$ cat src/rtl/regfile_multiport.sv
// Parametrised 2-read/1-write register file with a valid/ready register dump engine.
// Define REGFILE_WR_BYPASS_EN to forward same-cycle legal writes to the read ports.
module regfile_multiport #(
  parameter int DATA_WIDTH = 32,
  parameter int ADDR_WIDTH = 5,
  parameter int NUM_REGS   = 1 << ADDR_WIDTH,
  parameter int ZERO_REG   = 1
) (
  input  logic                  i_clk,
  input  logic                  i_reset_n,
  input  logic [ADDR_WIDTH-1:0] i_rd_addr1,
  input  logic [ADDR_WIDTH-1:0] i_rd_addr2,
  output logic [DATA_WIDTH-1:0] o_rd_data1,
  output logic [DATA_WIDTH-1:0] o_rd_data2,
  input  logic                  i_wr_en,
  input  logic [ADDR_WIDTH-1:0] i_wr_addr,
  input  logic [DATA_WIDTH-1:0] i_wr_data,
  input  logic                  i_dump_start,
  input  logic                  i_dump_ready,
  output logic                  o_dump_valid,
  output logic [ADDR_WIDTH-1:0] o_dump_addr,
  output logic [DATA_WIDTH-1:0] o_dump_data,
  output logic                  o_dump_busy,
  output logic                  o_dump_done
);

  localparam logic [ADDR_WIDTH:0]   NUM_REGS_EXT = (ADDR_WIDTH+1)'(NUM_REGS);
  localparam logic [ADDR_WIDTH-1:0] LAST_PTR     = ADDR_WIDTH'(NUM_REGS - 1);

  typedef enum logic [1:0] {
    IDLE,
    RUN,
    DONE
  } dump_state_t;

  logic [DATA_WIDTH-1:0] regs [NUM_REGS];
  dump_state_t           state;
  logic [ADDR_WIDTH-1:0] ptr;
  logic                  wr_legal;

  function automatic logic in_range(input logic [ADDR_WIDTH-1:0] a);
    return ({1'b0, a} < NUM_REGS_EXT);
  endfunction

  function automatic logic is_zero_reg(input logic [ADDR_WIDTH-1:0] a);
    return (ZERO_REG != 0) && (a == '0);
  endfunction

  // Stored contents only; out-of-range and the hard-wired zero register read as 0.
  function automatic logic [DATA_WIDTH-1:0] read_raw(input logic [ADDR_WIDTH-1:0] a);
    if (!in_range(a) || is_zero_reg(a))
      return '0;
    else
      return regs[a];
  endfunction

  assign wr_legal = i_wr_en && in_range(i_wr_addr) && !is_zero_reg(i_wr_addr);

  always_ff @(posedge i_clk or negedge i_reset_n) begin
    if (!i_reset_n) begin
      for (int i = 0; i < NUM_REGS; i++)
        regs[i] <= '0;
    end else if (wr_legal) begin
      regs[i_wr_addr] <= i_wr_data;
    end
  end

`ifdef REGFILE_WR_BYPASS_EN
  // Dropped writes never reach the bypass because wr_legal already excludes them.
  always_comb begin
    o_rd_data1 = read_raw(i_rd_addr1);
    o_rd_data2 = read_raw(i_rd_addr2);
    if (wr_legal && (i_rd_addr1 == i_wr_addr))
      o_rd_data1 = i_wr_data;
    if (wr_legal && (i_rd_addr2 == i_wr_addr))
      o_rd_data2 = i_wr_data;
  end
`else
  always_comb begin
    o_rd_data1 = read_raw(i_rd_addr1);
    o_rd_data2 = read_raw(i_rd_addr2);
  end
`endif

  always_ff @(posedge i_clk or negedge i_reset_n) begin
    if (!i_reset_n) begin
      state        <= IDLE;
      ptr          <= '0;
      o_dump_valid <= 1'b0;
      o_dump_busy  <= 1'b0;
      o_dump_done  <= 1'b0;
    end else begin
      case (state)
        IDLE: begin
          if (i_dump_start) begin
            state        <= RUN;
            ptr          <= '0;
            o_dump_valid <= 1'b1;
            o_dump_busy  <= 1'b1;
          end
        end
        RUN: begin
          if (i_dump_ready) begin
            if (ptr == LAST_PTR) begin
              state        <= DONE;
              o_dump_valid <= 1'b0;
              o_dump_done  <= 1'b1;
            end else begin
              ptr <= ptr + 1'b1;
            end
          end
        end
        DONE: begin
          state       <= IDLE;
          o_dump_busy <= 1'b0;
          o_dump_done <= 1'b0;
        end
        default: begin
          state        <= IDLE;
          o_dump_valid <= 1'b0;
          o_dump_busy  <= 1'b0;
          o_dump_done  <= 1'b0;
        end
      endcase
    end
  end

  // Address and data are forced to 0 outside RUN; data follows the array live.
  always_comb begin
    o_dump_addr = '0;
    o_dump_data = '0;
    if (state == RUN) begin
      o_dump_addr = ptr;
      o_dump_data = read_raw(ptr);
    end
  end

endmodule

$ cat config.mk
export PLATFORM = asap7
export DESIGN_NAME = regfile_multiport
export DESIGN_NICKNAME = d
export VERILOG_FILES = /design/src/rtl/regfile_multiport.sv
export SDC_FILE = /design/constraint.sdc
export NUM_CORES = 2
export LEC_CHECK = 0
export BUFFER_PORTS_ARGS = -buffer_cell BUFx2_ASAP7_75t_R
export CORE_UTILIZATION = 58
export CORNER = TC
export CTS_BUF_LIST = BUFx16f_ASAP7_75t_R
export DETAILED_ROUTE_END_ITERATION = 7
export PLACE_DENSITY = 0.9
export RECOVER_POWER = 25
export SETUP_SLACK_MARGIN = 5.0
export SYNTH_ARGS = -nofsm -noshare
export SYNTH_HDL_FRONTEND = slang
export SYNTH_SLANG_ARGS = --single-unit
$ cat constraint.sdc
# times in ps, capacitances in fF
create_clock -name i_clk -period 375 [get_ports i_clk]
set_clock_uncertainty 5 [all_clocks]
set_input_delay 75 -clock i_clk [delete_from_list [all_inputs] [get_ports i_clk]]
set_output_delay 75 -clock i_clk [all_outputs]
set_load 5 [all_outputs]
==> impl.org <==
** Status
- The flow ran to the end, but the final reports show violations.
- Violations in the final reports :: max-slew violations, negative setup slack

** Worst setup path
- CP arrival :: 466 ps
- R2r worst-path depth :: 9
- Data on the critical path is required at its endpoint by between 200 and 300 ps.
- Class of the most critical setup path :: reg2out
- The worst setup path is launched from a register.
- STA classifies the critical path endpoint as an output port.
- In this run the worst path has a maximum fanout of 6.

** Routing
- Number of iterations in the first detailed-routing pass :: 6
- After detailed routing, the number of vias per cell comes to 9.703.
- Via count :: 101,498
- M3 wirelength from detailed routing :: 17,950 µm
- Wire segments on M4 add up to 10,670 µm in the final route.
- Final wirelength :: between 40,000 and 50,000 µm
- Dividing the detail-routed wire length by the instance count gives 3.857 µm.
- Total DRC errors in the routed layout :: 0
- DRC marker count from the first detailed-route iteration :: 4,678
- Wl on M2 :: ~7800 µm
- Remaining antenna violation count after routing :: 0

** Clocking
- CTS placed an instance of BUFx16f_ASAP7_75t_R at the clock tree root.
- Buffers inserted during clock tree synthesis total 57.
- Post-CTS clock slew at the launch and capture registers of the worst setup and hold paths :: 20 ps
- Clock latency on the worst-skew pair, taken at its later pin, is 98 ps.
- The H-tree generated during clock tree synthesis spans 2 levels.
- No sink is reached through more buffers than the 3 on the longest clock path.
- CTS tree :: built
- Clock tree synthesis found a total of 1,002 sinks.

** Yosys
- For this run, the number of Yosys warnings is 1.
- The cell count after synthesis came out at 8,566.
- Number of distinct library cells after synthesis :: 35
- Synth Area per Inst :: 0.1240 µm²
- In this run, synthesis produced a sequential element count of 1,002.
- Area of the mapped netlist :: 0.001062 mm²
- Sequential cells were found to cover between 30% and 40% of the synthesized design area.

** Die
- Standard-cell rows :: 158
- approximately 160 I/O pins were placed.
- X dimension of the die :: 44.79 µm
- The die covers 0.002006 mm².
- Die Y-Extent :: about 45 µm
- Std-Cell Core Area :: 0.001822 mm²
- Initial Utilization :: 58.27%

** Timing
- Slew Limit Fails :: approximately 350
- Hold violation count in the final report :: 0
- Achievable clock frequency :: 1.831 GHz
- The final critical path takes up 145.7% of the cycle.
- Max-Slew Margin vs Limit :: -61.30%
- Hold_ws :: roughly 13 ps
- Post-layout min period :: ~550 ps
- Unrepaired setup endpoints after global routing :: yes
- Summed over all failing endpoints, the final setup total negative slack is -9886 ps.
- Setup violations remaining at the end of the flow were counted as 103.
- Post-route setup slack :: -171.3 ps
- At the pin with the least slew margin, the transition time is roughly 520 ps.

** Placed design
- Routability congestion estimate from global placement :: 0.6714
- Once placement finished, the instance area stood at 0.001152 mm².
- Once detailed placement completed, the half-perimeter wirelength came to 24,620 µm.
- Buffers placed on the I/O ports in this run total 155.

** Global route
- Total overflow reported by the global router :: 0
- The first global-routing pass estimated 53,990 µm of wire.
- Via count of the first global-routing pass :: approximately 85,000
- For this run, the total global-route usage over all layers was measured as 22.16%.
- Pin count of the biggest net entering global routing :: 94

** Layout
- After routing the design area is 0.001231 mm².
- 0 antenna diodes ended up in the layout.
- Area added between synthesis and finish :: 15.94%
- Fraction of final layout cells with drive strength greater than 1 :: 29.95%
- For this run, the share of the core covered by cells in the final layout is 67.56%.
- In the final design database the tool counted 10,070 nets.
- After filler insertion, the fill cell instance count of the layout stands at 6,957.

** Min path
- Class of the most critical hold timing path :: in2reg
- The worst hold path was traced through 3 stages.

** Pwr
- In this run the static leakage power is between 900 and 1000 nW.
- Dividing total power by cell area gives a power density of 13,120 mW/mm².
- Maximum ir drop on the vdd rail :: 7981 µV

** Job
- The tool flagged a number of max-cap violations equal to 0.
report_power, final:
group / total, W / switching (W) / internal [W]
registers: 0.00487 / 0.000938 / 0.00393
clock network: 0.00238 / 0.00125 / 0.00113
logic: 0.00891 / 0.00437 / 0.00454
repair_timing:
item / in CTS / in global routing
hold buffers: 3 / 0
hold endpoints to repair: 8 / 0
cloned: 34 / 16
endpoints found under the setup margin: 101 / 104
resized for setup: 488 / 144
pin swaps: 131 / 80
setup buffers: 217 / 63
per-stage QoR:
stage,instances,total power [W],setup slack (ps)
6_report,10461,0.01615,-171.3
5_1_grt,10461,0.01630,-176.8
4_1_cts,10388,0.01554,-167.7
3_5_place_dp,10029,0.01246,-84.56
3_3_place_gp,10029,0.01233,-84.60
2_1_floorplan,9567,0.01064,-1.589
metal layers:
metal / share of wire, % / vias to the layer above / GRT usage [%]
M7: 0.15 / - / 0.1046
M6: 0.97 / 26 / 0.1496
M5: 8.5 / 431 / 9.579
M4: 26 / 3366 / 14.20
M3: 44 / 15895 / 42.75
M2: 19 / 50207 / 43.45
M1: - / 31573 / -
layout by cell type (no fill, tap or decap), drive strengths merged:
cell / instances
AO21: 1662
AO32: 73
OA211: 1035
AOI211: 12
AOI21: 46
OR4: 83
OR5: 39
AO22: 22
AOI22: 12
AO33: 5
BUF: 1348
OA22: 1
AOI221: 21
NOR2: 1165
NAND2: 982
TIEHI: 1002
OR2: 1
INV: 638
OA33: 1
AO211: 3
AND3: 83
OA21: 304
AO221: 127
DFFASRHQN: 1002
AND2: 225
AO31: 3
OAI21: 20
AND4: 6
OR3: 144
cell families (layout without fill, tap and decap cells):
group                  Yosys count  in the layout  synth area share [%]
AOI/OAI and AO/OA             3346           3347                 32.51
DFF                           1002           1002                 35.77
and+or+nand+nor               2728           2728                 22.71
other                            1           1002              0.004119
buffers and inverters         1489           1986                 9.001
Yosys cell counts:
library cell / number / area [µm²]
AO221x1_ASAP7_75t_R: 127 / 18.52
OA21x2_ASAP7_75t_R: 303 / 30.92
BUFx4f_ASAP7_75t_R: 13 / 1.516
INVx2_ASAP7_75t_R: 4 / 0.2333
AND2x4_ASAP7_75t_R: 1 / 0.1458
BUFx2_ASAP7_75t_R: 758 / 55.26
DFFASRHQNx1_ASAP7_75t_R: 1002 / 379.8
OR3x1_ASAP7_75t_R: 144 / 12.60
AO31x2_ASAP7_75t_R: 3 / 0.6998
NOR2x1_ASAP7_75t_R: 1165 / 101.9
BUFx12f_ASAP7_75t_R: 5 / 1.312
OR5x1_ASAP7_75t_R: 39 / 4.549
AOI21x1_ASAP7_75t_R: 46 / 5.365
AND4x1_ASAP7_75t_R: 6 / 0.6124
AO33x2_ASAP7_75t_R: 5 / 0.7290
AND3x1_ASAP7_75t_R: 83 / 7.261
AND2x2_ASAP7_75t_R: 224 / 19.60
OAI21x1_ASAP7_75t_R: 20 / 2.333
NAND2x1_ASAP7_75t_R: 982 / 85.91
AO22x1_ASAP7_75t_R: 22 / 2.887
AO211x2_ASAP7_75t_R: 3 / 0.6998
AOI221x1_ASAP7_75t_R: 21 / 4.287
OA211x2_ASAP7_75t_R: 1035 / 120.7
AO32x1_ASAP7_75t_R: 73 / 8.515
OA22x2_ASAP7_75t_R: 1 / 0.1458
TIEHIx1_ASAP7_75t_R: 1 / 0.04374
OR4x1_ASAP7_75t_R: 83 / 8.471
OR2x2_ASAP7_75t_R: 1 / 0.08748
AO21x1_ASAP7_75t_R: 1662 / 145.4
INVx1_ASAP7_75t_R: 585 / 25.59
BUFx6f_ASAP7_75t_R: 14 / 2.041
AOI22x1_ASAP7_75t_R: 12 / 1.750
BUFx3_ASAP7_75t_R: 110 / 9.623
AOI211x1_ASAP7_75t_R: 12 / 2.100
OA33x2_ASAP7_75t_R: 1 / 0.1458
sequential cells by signal (all words and copies together) (netlist names):
signal / count
o_dump_busy: 1
o_dump_done: 1
o_dump_valid: 1
ptr: 5
regs: 992
state: 2
critical path, stage by stage, from the launching register on:
cell,delay [ps]
DFFASRHQNx1_ASAP7_75t_R,68
BUFx6f_ASAP7_75t_R,30
INVx8_ASAP7_75t_R,16
BUFx12f_ASAP7_75t_R,24
OR4x1_ASAP7_75t_R,41
OA21x2_ASAP7_75t_R,48
BUFx6f_ASAP7_75t_R,34
OA21x2_ASAP7_75t_R,23
OA211x2_ASAP7_75t_R,45
BUFx6f_ASAP7_75t_R,24
cell type report:
class                   count  area (µm²)  share of cell area (%)
well taps                 396       11.55                  0.9380
tie cells                1002       43.83                   3.560
flip-flops and latches   1002       379.8                   30.85
multi-input cells        6075       588.2                   47.78
clock buffers              59       18.92                   1.537
inverters                 589       26.64                   2.164
repair buffers           1289       158.5                   12.87
clock inverters            47       3.485                  0.2831
repair inverters            2      0.1750                 0.01421
final timing paths:
kind	slack, ps	start	endpoint
hold / removal	13	i_dump_ready	state[1]
min in group asynchronous	50	i_reset_n	regs[412]
max in group asynchronous	94	i_reset_n	ptr[4]
setup / recovery	-171	ptr[0]	o_dump_data[15]
hold reg to reg	65	o_dump_valid	o_dump_valid
setup reg to reg	-5	ptr[1]	ptr[1]
No activity file was read; power rests on OpenSTA's default activity.
